==> src/rtl/core_inst_sequencer_if.sv <==
// Host-to-sequencer vector stream: one vector moves on each cycle where valid and ready are both high.
interface core_inst_sequencer_if #(
  parameter int DW = 64
);
  logic [DW-1:0] host_data;
  logic          host_valid;
  logic          host_ready;

  modport master (output host_data, output host_valid, input host_ready);
  modport slave  (input host_data, input host_valid, output host_ready);
endinterface

==> src/rtl/core_inst_sequencer.sv <==
// Drives inst/mem_in of the SFP core through load, kernel-load, execute, drain, writeback and readout for one job.
// inst/mem_in are registered (one cycle after the decision); host stalls only hold the two load phases.
module core_inst_sequencer #(
  parameter int col       = 8,
  parameter int bw        = 8,
  parameter int pr        = 8,
  parameter int addr_w    = 4,
  parameter int drain_lat = 10
) (
  input  logic                clk,
  input  logic                reset,
  input  logic                start,
  input  logic [addr_w-1:0]   num_q,
  core_inst_sequencer_if.slave host,
  output logic [19:0]         inst,
  output logic [pr*bw-1:0]    mem_in,
  output logic                busy,
  output logic                done,
  output logic                psum_valid,
  output logic [addr_w-1:0]   psum_idx
);

  localparam int CW_A = (addr_w + 1 > $clog2(col + 1)) ? addr_w + 1 : $clog2(col + 1);
  localparam int CW   = (CW_A > $clog2(drain_lat + 1)) ? CW_A : $clog2(drain_lat + 1);

  localparam int B_OFIFO_RD = 19;
  localparam int B_PMEM_WR  = 18;
  localparam int B_PMEM_RD  = 17;
  localparam int B_QMEM_WR  = 16;
  localparam int B_QMEM_RD  = 15;
  localparam int B_KMEM_WR  = 14;
  localparam int B_KMEM_RD  = 13;
  localparam int B_LOAD     = 12;
  localparam int B_EXECUTE  = 11;

  typedef enum logic [3:0] {
    IDLE, LD_K, LD_Q, KLOAD, EXEC, DRAIN, WB, RD, FIN
  } state_t;

  state_t        state, state_nxt;
  logic [CW-1:0] cnt, cnt_nxt;
  logic [CW-1:0] nq;
  logic [19:0]   inst_nxt;
  logic          mem_we;
  logic [3:0]    addr4;
  logic          last_k, last_q, last_d;

  // nq is one wider than addr_w so a count of 2^addr_w reaches its terminal compare
  assign addr4  = 4'(cnt[addr_w-1:0]);
  assign last_k = (cnt == CW'(col - 1));
  assign last_q = (cnt == nq - CW'(1));
  assign last_d = (cnt == CW'(drain_lat - 1));

  assign busy = (state != IDLE);
  assign done = (state == FIN);

  always_comb begin
    state_nxt       = state;
    cnt_nxt         = cnt + CW'(1);
    inst_nxt        = '0;
    mem_we          = 1'b0;
    host.host_ready = 1'b0;
    unique case (state)
      IDLE: begin
        cnt_nxt = '0;
        if (start) state_nxt = LD_K;
      end
      LD_K, LD_Q: begin
        host.host_ready = 1'b1;
        cnt_nxt         = cnt;
        if (host.host_valid) begin
          if (state == LD_K) inst_nxt[B_KMEM_WR] = 1'b1;
          else               inst_nxt[B_QMEM_WR] = 1'b1;
          inst_nxt[3:0] = addr4;
          mem_we        = 1'b1;
          cnt_nxt       = cnt + CW'(1);
          if ((state == LD_K) ? last_k : last_q) begin
            cnt_nxt   = '0;
            state_nxt = (state == LD_K) ? LD_Q : KLOAD;
          end
        end
      end
      KLOAD: begin
        inst_nxt[B_KMEM_RD] = 1'b1;
        inst_nxt[B_LOAD]    = 1'b1;
        inst_nxt[3:0]       = addr4;
        if (last_k) begin
          cnt_nxt   = '0;
          state_nxt = EXEC;
        end
      end
      EXEC: begin
        inst_nxt[B_QMEM_RD] = 1'b1;
        inst_nxt[B_EXECUTE] = 1'b1;
        inst_nxt[3:0]       = addr4;
        if (last_q) begin
          cnt_nxt   = '0;
          state_nxt = DRAIN;
        end
      end
      DRAIN: begin
        if (last_d) begin
          cnt_nxt   = '0;
          state_nxt = WB;
        end
      end
      WB: begin
        inst_nxt[B_OFIFO_RD] = 1'b1;
        inst_nxt[B_PMEM_WR]  = 1'b1;
        inst_nxt[3:0]        = addr4;
        if (last_q) begin
          cnt_nxt   = '0;
          state_nxt = RD;
        end
      end
      RD: begin
        inst_nxt[B_PMEM_RD] = 1'b1;
        inst_nxt[3:0]       = addr4;
        if (last_q) begin
          cnt_nxt   = '0;
          state_nxt = FIN;
        end
      end
      FIN: begin
        cnt_nxt   = '0;
        state_nxt = IDLE;
      end
      default: begin
        cnt_nxt   = '0;
        state_nxt = IDLE;
      end
    endcase
  end

  always_ff @(posedge clk) begin
    if (reset) begin
      state      <= IDLE;
      cnt        <= '0;
      nq         <= '0;
      inst       <= '0;
      mem_in     <= '0;
      psum_valid <= 1'b0;
      psum_idx   <= '0;
    end else begin
      state <= state_nxt;
      cnt   <= cnt_nxt;
      inst  <= inst_nxt;
      if (mem_we) mem_in <= host.host_data;
      if (state == IDLE && start)
        nq <= (num_q == '0) ? CW'(2 ** addr_w) : CW'(num_q);
      // psum for a pmem_rd is on the core out bus one cycle after the read issues
      psum_valid <= inst[B_PMEM_RD];
      if (inst[B_PMEM_RD]) psum_idx <= addr_w'(inst[3:0]);
    end
  end

endmodule

==> src/flat_wrapper.sv <==
// flat-port wrapper written by rule: the top's interface ports become plain ports
module core_inst_sequencer_flat 
#(
  parameter int col       = 8,
  parameter int bw        = 8,
  parameter int pr        = 8,
  parameter int addr_w    = 4,
  parameter int drain_lat = 10
)
  (clk, reset, start, num_q, inst, mem_in, busy, done, psum_valid, psum_idx, host_host_data, host_host_valid, host_host_ready);
  core_inst_sequencer_if #(.DW(64)) host_i ();
  input  logic clk;
  input  logic reset;
  input  logic start;
  input  logic [addr_w-1:0] num_q;
  output logic [19:0] inst;
  output logic [pr*bw-1:0] mem_in;
  output logic busy;
  output logic done;
  output logic psum_valid;
  output logic [addr_w-1:0] psum_idx;
  input wire logic [$bits(host_i.host_data)-1:0] host_host_data;
  input wire logic [$bits(host_i.host_valid)-1:0] host_host_valid;
  output wire logic [$bits(host_i.host_ready)-1:0] host_host_ready;
  assign host_i.host_data = host_host_data;
  assign host_i.host_valid = host_host_valid;
  assign host_host_ready = host_i.host_ready;
  core_inst_sequencer #(.col(col), .bw(bw), .pr(pr), .addr_w(addr_w), .drain_lat(drain_lat)) u_core (.clk(clk), .reset(reset), .start(start), .num_q(num_q), .host(host_i), .inst(inst), .mem_in(mem_in), .busy(busy), .done(done), .psum_valid(psum_valid), .psum_idx(psum_idx));
endmodule
==> config.mk <==
export PLATFORM = ihp-sg13g2
export DESIGN_NAME = core_inst_sequencer_flat
export DESIGN_NICKNAME = d
export VERILOG_FILES = /design/src/rtl/core_inst_sequencer_if.sv /design/src/rtl/core_inst_sequencer.sv /design/src/flat_wrapper.sv
export SDC_FILE = /design/constraint.sdc
export NUM_CORES = 1
export LEC_CHECK = 0
export BUFFER_PORTS_ARGS = -buffer_cell sg13g2_buf_2
export CAP_MARGIN = 20
export CORE_MARGIN = 17
export CORE_UTILIZATION = 51
export DETAILED_ROUTE_END_ITERATION = 8
export PLACE_DENSITY = 0.84
export SLEW_MARGIN = 20
export SYNTH_ARGS = -nofsm -noshare
export SYNTH_HDL_FRONTEND = slang
export SYNTH_SLANG_ARGS = --single-unit
==> constraint.sdc <==
create_clock -name clk -period 1.7 [get_ports clk]
set_clock_uncertainty 0.05 [all_clocks]
set_input_delay 0 -clock clk [delete_from_list [all_inputs] [get_ports clk]]
set_output_delay 0 -clock clk [all_outputs]
set_load 0.01 [all_outputs]
==> flow_metrics.tcl, run 1 <==
set metrics [dict create \
    status "finished with violations" \
    failed_checks "fanout limit" \
    power_frac_comb_pct 22.6 \
    worst_hold_path_type "input port to flip-flop" \
    postRouteAntennaNets 0 \
    p_seq_share_pct 57.4 \
    drv_cap 0 \
    final-setup-viol-count 0 \
    gpl.final_weighted_congestion 0.4937 \
    metal3_length_mm 7.498 \
    clock_tree.buffer_depth 2 \
    p_sw_share_pct 23.29 \
    maxClockFrequency_mhz 641.7 \
    floorplan.io_pins 164 \
    groute.usage.overall_pct 11.31 \
    dr.pass1.iters 4 \
    finish.net_count 880 \
    root_buffer "buf_4" \
    hold_violations 0 \
    diodes 0 \
    total_switching_power_uw 1465 \
    design_power_total_uw 6290 \
    route.final.wire_length_mm 20.68 \
    crit_path_dat_ns 1.72 \
    grt_first_pass_wirelength_mm 31.13 \
    dpl.hpwl_mm 14.20 \
    cts.sinks 93 \
    starting_density_of_the_core_pct 53.72 \
    synth_seq_cells 93 \
    timing.hold.worst_endpoint "u_core.mem_in[9]$_SDFFE_PP0P_" \
    cts_inserted_buffers 17 \
    placed_area_mm2 0.009803 \
    fp.dieH_um 156.7 \
    width_of_the_die_um 156.7 \
    crit_end_category "flip-flop" \
    drv_fanout 1 \
    dp_worst_setup_slack_ns 0.2256 \
    num_vias 4362 \
    peakVddDrop_v 0.01805 \
    initial_antenna_violation_count 0 \
    grt_max_degree 17 \
    critical_path.max_stage_delay_ns 0.40 \
    max_slew_violations 0 \
    finalSetupTns_ns 0 \
    layout.cell_area.non_filler_mm2 0.01147 \
    footprint_of_the_multi_input_gates_mm2 0.002762 \
    grtUsagemetal4_pct 1.131 \
    drc_errors 0 \
    first_global_vias 4396 \
    p_leak_uw 0.2719 \
    clk_pin_slew_worst_paths_ns 0.04 \
    place.port_buffers 156 \
    overflow_left_after_global_routing 0 \
    tritoncts "built" \
    clock_latency_ns 0.33 \
    final_period_minus_worst_setup_slack_ns 1.558 \
    worstReg2RegEnd "u_core.mem_in[37]$_SDFFE_PP0P_" \
    postCtsSetupBuffers 0 \
    number_of_library_cell_types_mapped_by_synthesis 31 \
    core_mm2 0.01429 \
    timing.rr.start "u_core.state[0]$_SDFFE_PP0P_" \
    floorplan.die_area_mm2 0.02455 \
    r2r_worst_path_depth 8 \
    synthesis.yosys.warnings 1 \
    slowest_stage "dlygate4sd3_1" \
    wl_per_cell_um 25.56 \
    internal_power_uw 4825 \
    post-route-util_pct 80.29 \
    well_tap_cell_count 0 \
    p_per_area_mw_per_mm2 548.4 \
    hold_path_depth 4 \
    final_layout_size_suffix_gt1_share_pct 22.87 \
    critical_path.cell_chain "xnor2_1 -> or3_1 -> inv_1 -> and2_1 -> buf_4 -> nand2_1 -> a21oi_1 -> dlygate4sd3_1" \
    metal2_length_mm 11.76 \
    worstHoldStart "host_host_data[9]" \
    clock_tree.htree_level_count 4 \
    initialDrtViolationCount 238 \
    syn-cell-area_mm2 0.007675 \
    regArea_mm2 0.004558 \
    wl_metal4_mm 1.426 \
    grt_most_used_layer "Metal2" \
    power.clock.fraction_pct 20.0 \
    worstMarginPinSlew_ns 0.3028 \
    vias_per_cell 5.392 \
    grt_setup_unrepaired "no" \
    groute.layer.metal3.usage_pct 14.43 \
    critPathMaxFanout 8 \
    crit_type "flip-flop to flip-flop" \
    synthesis.area_per_instance_um2 16.79 \
    fillerInstances 521 \
    rrSetupSlack_ns 0.14 \
    worst-endpoint-required_ns 1.86 \
    globalRoutemetal2Util_pct 31.75 \
    area_delta_synth_final_pct 49.46 \
    synthesis.instances 457 \
    final.setup.worst_slack_ns 0.1417 \
    seq_area_frac_synth_pct 59.36 \
    critical_path.startpoint_type "flip-flop" \
    layout_worst_path_cycle_share_pct 91.67 \
    num_rows 31 \
    slew-limit-headroom_pct 87.92 \
]
power groups by stage:
stage	combinational [µW]	sequential, µW	clock [µW]
floorplan	654	3670	0
global placement	1200	3610	0
detailed placement	1240	3630	0
CTS	1360	3600	1260
global route	1550	3640	1350
finish	1420	3610	1260
through the flow:
stage | std cells | hold WS [ns]
detailed placement | 713 | 0.1227
CTS | 809 | 0.1532
global placement | 712 | 0.1193
floorplan | 555 | 0.05576
global route | 809 | 0.1497
finish | 809 | 0.1719
routing by layer:
metal   share of wire [%]  vias to the layer above
Metal2                 57                     2016
Metal4                6.9                        0
Metal5                  0                        -
Metal3                 36                      176
Metal1                  -                     2170
cell usage in the layout (no fill, tap or decap):
cell           instances
or2_1                  2
nor2b_1                9
nand3b_1               2
and3_1                 1
nor3_2                 1
a21oi_1               72
a22oi_1                1
nand2_1              145
inv_2                  1
buf_4                  3
or3_1                  3
nand3_1                3
nor2_1                14
tiehi                 93
or3_2                  1
a221oi_1               4
xor2_1                 3
tielo                  7
buf_1                 34
nor4_1                 8
o21ai_1                3
dlygate4sd3_1         76
mux2_1                 5
and2_1                10
xnor2_1                6
dfrbpq_2               1
inv_1                  9
buf_8                 16
nand2_2                1
dfrbpq_1              92
nor3_1                11
nand2b_1               7
buf_2                161
a21o_1                 4
worst max path at each step:
stage	from	end	depth (start not counted)
finish	u_core.state[0]$_SDFFE_PP0P_	u_core.mem_in[37]$_SDFFE_PP0P_	8
global placement	u_core.cnt[2]$_SDFFE_PP0P_	u_core.state[0]$_SDFFE_PP0P_	7
global route	u_core.state[0]$_SDFFE_PP0P_	u_core.mem_in[37]$_SDFFE_PP0P_	8
detailed placement	u_core.cnt[2]$_SDFFE_PP0P_	u_core.state[0]$_SDFFE_PP0P_	7
floorplan	u_core.cnt[2]$_SDFFE_PP0P_	u_core.state[0]$_SDFFE_PP0P_	7
CTS	u_core.state[0]$_SDFFE_PP0P_	u_core.mem_in[63]$_SDFFE_PP0P_	9
kinds of logic after synthesis:
family	Yosys count	share of synthesized area [%]
other	2	0.1891
DFF	93	59.36
AOI/OAI and AO/OA	84	10.43
buffers and inverters	46	4.468
muxes	5	1.182
xor gates and xnor gates	9	1.702
and+or+nand+nor	218	22.67
final cells by class:
class                      instances  area share, %
clock buffer                      17          3.417
clock inverter                     3         0.1424
inverter                           7         0.3480
multi-input combinational        316          24.07
sequential                        93          39.73
tie                              100          6.327
timing repair buffer             273          25.96
cell usage after synthesis:
library cell  instances  share of area (%)
inv_2                 1              0.095
nand3_1               3               0.35
tielo                 1              0.095
or2_1                 2               0.24
nand2_2               1               0.14
nand2_1             145                 14
a21o_1                4               0.66
or3_2                 1               0.19
inv_1                 6               0.43
xor2_1                3               0.57
or3_1                 3               0.50
buf_2                 2               0.24
nand2b_1              7               0.83
and2_1               10                1.2
o21ai_1               3               0.35
mux2_1                5                1.2
and3_1                1               0.17
nor3_1               11                1.3
nor3_2                1               0.21
nor4_1                8                1.1
xnor2_1               6                1.1
nor2_1               14                1.3
a22oi_1               1               0.14
nand3b_1              2               0.33
dfrbpq_1             93                 59
a221oi_1              4               0.76
buf_8                 1               0.31
a21oi_1              72                8.5
tiehi                 1              0.095
buf_1                36                3.4
nor2b_1               9                1.1
critical path, delay by kind of cell, from the launching register on:
kind	cells	cell delay [ns]
and+or+nand+nor	3	0.40
DFF	1	0.21
buffers and inverters	3	0.62
xor gates and xnor gates	1	0.09
AOI/OAI and AO/OA	1	0.06
timing repair:
item / 4_1_cts / 5_1_grt
setup endpoints to repair: 0 / 4
resized for setup: 0 / 6
hold endpoints to repair: 77 / 0
hold buffers: 76 / 0
flip-flops by register name, summed over array words and instances (netlist names):
name               flops
u_core.cnt             5
u_core.inst           10
u_core.mem_in         64
u_core.nq              5
u_core.psum_idx        4
u_core.psum_valid      1
u_core.state           4
Note: power is estimated with default switching activity, not from simulation.
==> run 2, diff against run 1 <==
--- a/config.mk
+++ b/config.mk
@@ -7,6 +7,7 @@
 export LEC_CHECK = 0
 export BUFFER_PORTS_ARGS = -buffer_cell sg13g2_buf_2
 export CAP_MARGIN = 20
+export CORE_ASPECT_RATIO = 0.9
 export CORE_MARGIN = 17
 export CORE_UTILIZATION = 51
 export DETAILED_ROUTE_END_ITERATION = 8
==> run 2 against run 1 <==
  * The run still ends with fanout limit unresolved
  * Global-route usage down 0.25 points
  * Clock-buffer cell count unchanged
  * Die area about the same
  * Flip-flop and latch count unchanged
  * Clock power about the same
  * Sequential share of layout area up 0.23 points
  * Fmax up 0.35%
==> flow_metrics.tcl, run 2 (same netlist as run 1, synthesis figures left out) <==
set metrics [dict create \
    status "finished with violations" \
    failed_checks "fanout limit" \
    wl_per_cell_um 25.13 \
    design_power_total_uw 6277 \
    tritoncts "built" \
    worstMarginPinSlew_ns 0.3695 \
    final.setup.worst_slack_ns 0.1472 \
    worst-endpoint-required_ns 1.87 \
    gpl.final_weighted_congestion 0.4989 \
    drv_cap 0 \
    critPathMaxFanout 5 \
    p_per_area_mw_per_mm2 550.6 \
    dr.pass1.iters 5 \
    place.port_buffers 156 \
    clock_tree.htree_level_count 4 \
    fp.dieH_um 150.4 \
    worst_hold_path_type "input port to flip-flop" \
    final_layout_size_suffix_gt1_share_pct 22.30 \
    dpl.hpwl_mm 14.14 \
    core_mm2 0.01459 \
    diodes 0 \
    starting_density_of_the_core_pct 52.61 \
    first_global_vias 4295 \
    final-setup-viol-count 0 \
    initialDrtViolationCount 309 \
    groute.usage.overall_pct 11.06 \
    grt_max_degree 17 \
    finalSetupTns_ns 0 \
    root_buffer "buf_4" \
    width_of_the_die_um 163.3 \
    clock_tree.buffer_depth 2 \
    hold_violations 0 \
    grt_setup_unrepaired "no" \
    largest_register "u_core.mem_in" \
    layout_worst_path_cycle_share_pct 91.34 \
    well_tap_cell_count 0 \
    crit_path_dat_ns 1.72 \
    floorplan.die_area_mm2 0.02456 \
    drv_fanout 1 \
    crit_end_category "flip-flop" \
    layout_commonest_cell "buf_2" \
    clk_pin_slew_worst_paths_ns 0.04 \
    postRouteAntennaNets 0 \
    initial_antenna_violation_count 0 \
    num_rows 30 \
    crit_type "flip-flop to flip-flop" \
    floorplan.io_pins 164 \
    leading_cell_types_in_the_layout_fill_and_taps_excluded "158 x buf_2, 145 x nand2_1, 93 x dfrbpq_1, 93 x tiehi" \
    postCtsSetupBuffers 0 \
    num_vias 4277 \
    p_leak_uw 0.2864 \
    route.final.wire_length_mm 20.28 \
    grt_first_pass_wirelength_mm 30.20 \
    vias_per_cell 5.300 \
    maxClockFrequency_mhz 644.0 \
    timing.hold.ws_ns 0.1585 \
    finish.net_count 878 \
    clock_latency_ns 0.34 \
    final_period_minus_worst_setup_slack_ns 1.553 \
    area_delta_synth_final_pct 48.53 \
    cts.sinks 93 \
    largest_register_ffs 64 \
    max_slew_violations 0 \
    slew-limit-headroom_pct 85.27 \
    peakVddDrop_v 0.01002 \
    reg.largest.list "u_core.mem_in (64), u_core.inst (10)" \
    overflow_left_after_global_routing 0 \
    drc_errors 0 \
    cts_inserted_buffers 17 \
    rrSetupSlack_ns 0.15 \
    dp_worst_setup_slack_ns 0.2169 \
    critical_path.startpoint_type "flip-flop" \
]
-- run 2: cell count changes in the layout (fill, tap and decap cells not counted) --
cell and delta:
buf_2 -3, and2_2 +1, buf_4 -2, dlygate4sd3_1 -4, and2_1 -1, dfrbpq_2 -1
dfrbpq_1 +1, buf_1 +7
-- run 2: worst max-delay path, stage by stage (launching register included) --
cell	delay, ns
dfrbpq_1	0.23
nor3_2	0.18
xnor2_1	0.14
a221oi_1	0.15
or3_1	0.21
a22oi_1	0.21
nand2_2	0.12
mux2_1	0.15
-- run 2: worst paths after layout --
kind | start | end | depth (start not counted)
min | host_host_data[44] | u_core.mem_in[44]$_SDFFE_PP0P_ | 4
max | u_core.nq[0]$_SDFFE_PP0P_ | u_core.state[0]$_SDFFE_PP0P_ | 7
min reg2reg | u_core.inst[3]$_SDFF_PP0_ | u_core.psum_idx[3]$_SDFFE_PP0P_ | 2
max reg2reg | u_core.nq[0]$_SDFFE_PP0P_ | u_core.state[0]$_SDFFE_PP0P_ | 7
-- run 2: per-stage QoR --
step / std cells / util, % / cell area (µm²)
2_1_floorplan: 555 / - / 8386
3_3_place_gp: 715 / 67.28 / 9814
3_5_place_dp: 715 / 67.28 / 9814
4_1_cts: 807 / 78.13 / 11400
5_1_grt: 807 / 78.15 / 11400
6_report: 807 / 78.15 / 11400
-- run 2: repair_timing --
action	CTS	global route
endpoints found under the hold margin	78	0
setup endpoints to repair	0	1
hold buffers	72	0
resized for setup	0	1
-- run 2: metal layers --
metal / routed length [µm] / part of all wire, % / global-route usage (%)
Metal5: 0 / 0 / 0
Metal2: 11510 / 57 / 30.57
Metal4: 937 / 4.6 / 0.7205
Metal3: 7840 / 39 / 14.97
-- run 2: where the power goes --
group / switching (µW) / total, µW / internal (µW)
combinational: 769 / 1390 / 626
sequential: 151 / 3610 / 3460
clock: 555 / 1270 / 715
total: 1470 / 6280 / 4800
-- run 2: cell type report --
class / count / area (µm²)
Sequential cell: 93 / 4556
Multi-Input combinational cell: 316 / 2763
Fill cell: 583 / 3188
Tie cell: 100 / 725.8
Clock buffer: 17 / 391.9
Timing Repair Buffer: 271 / 2907
Inverter: 7 / 39.92
Clock inverter: 3 / 16.33
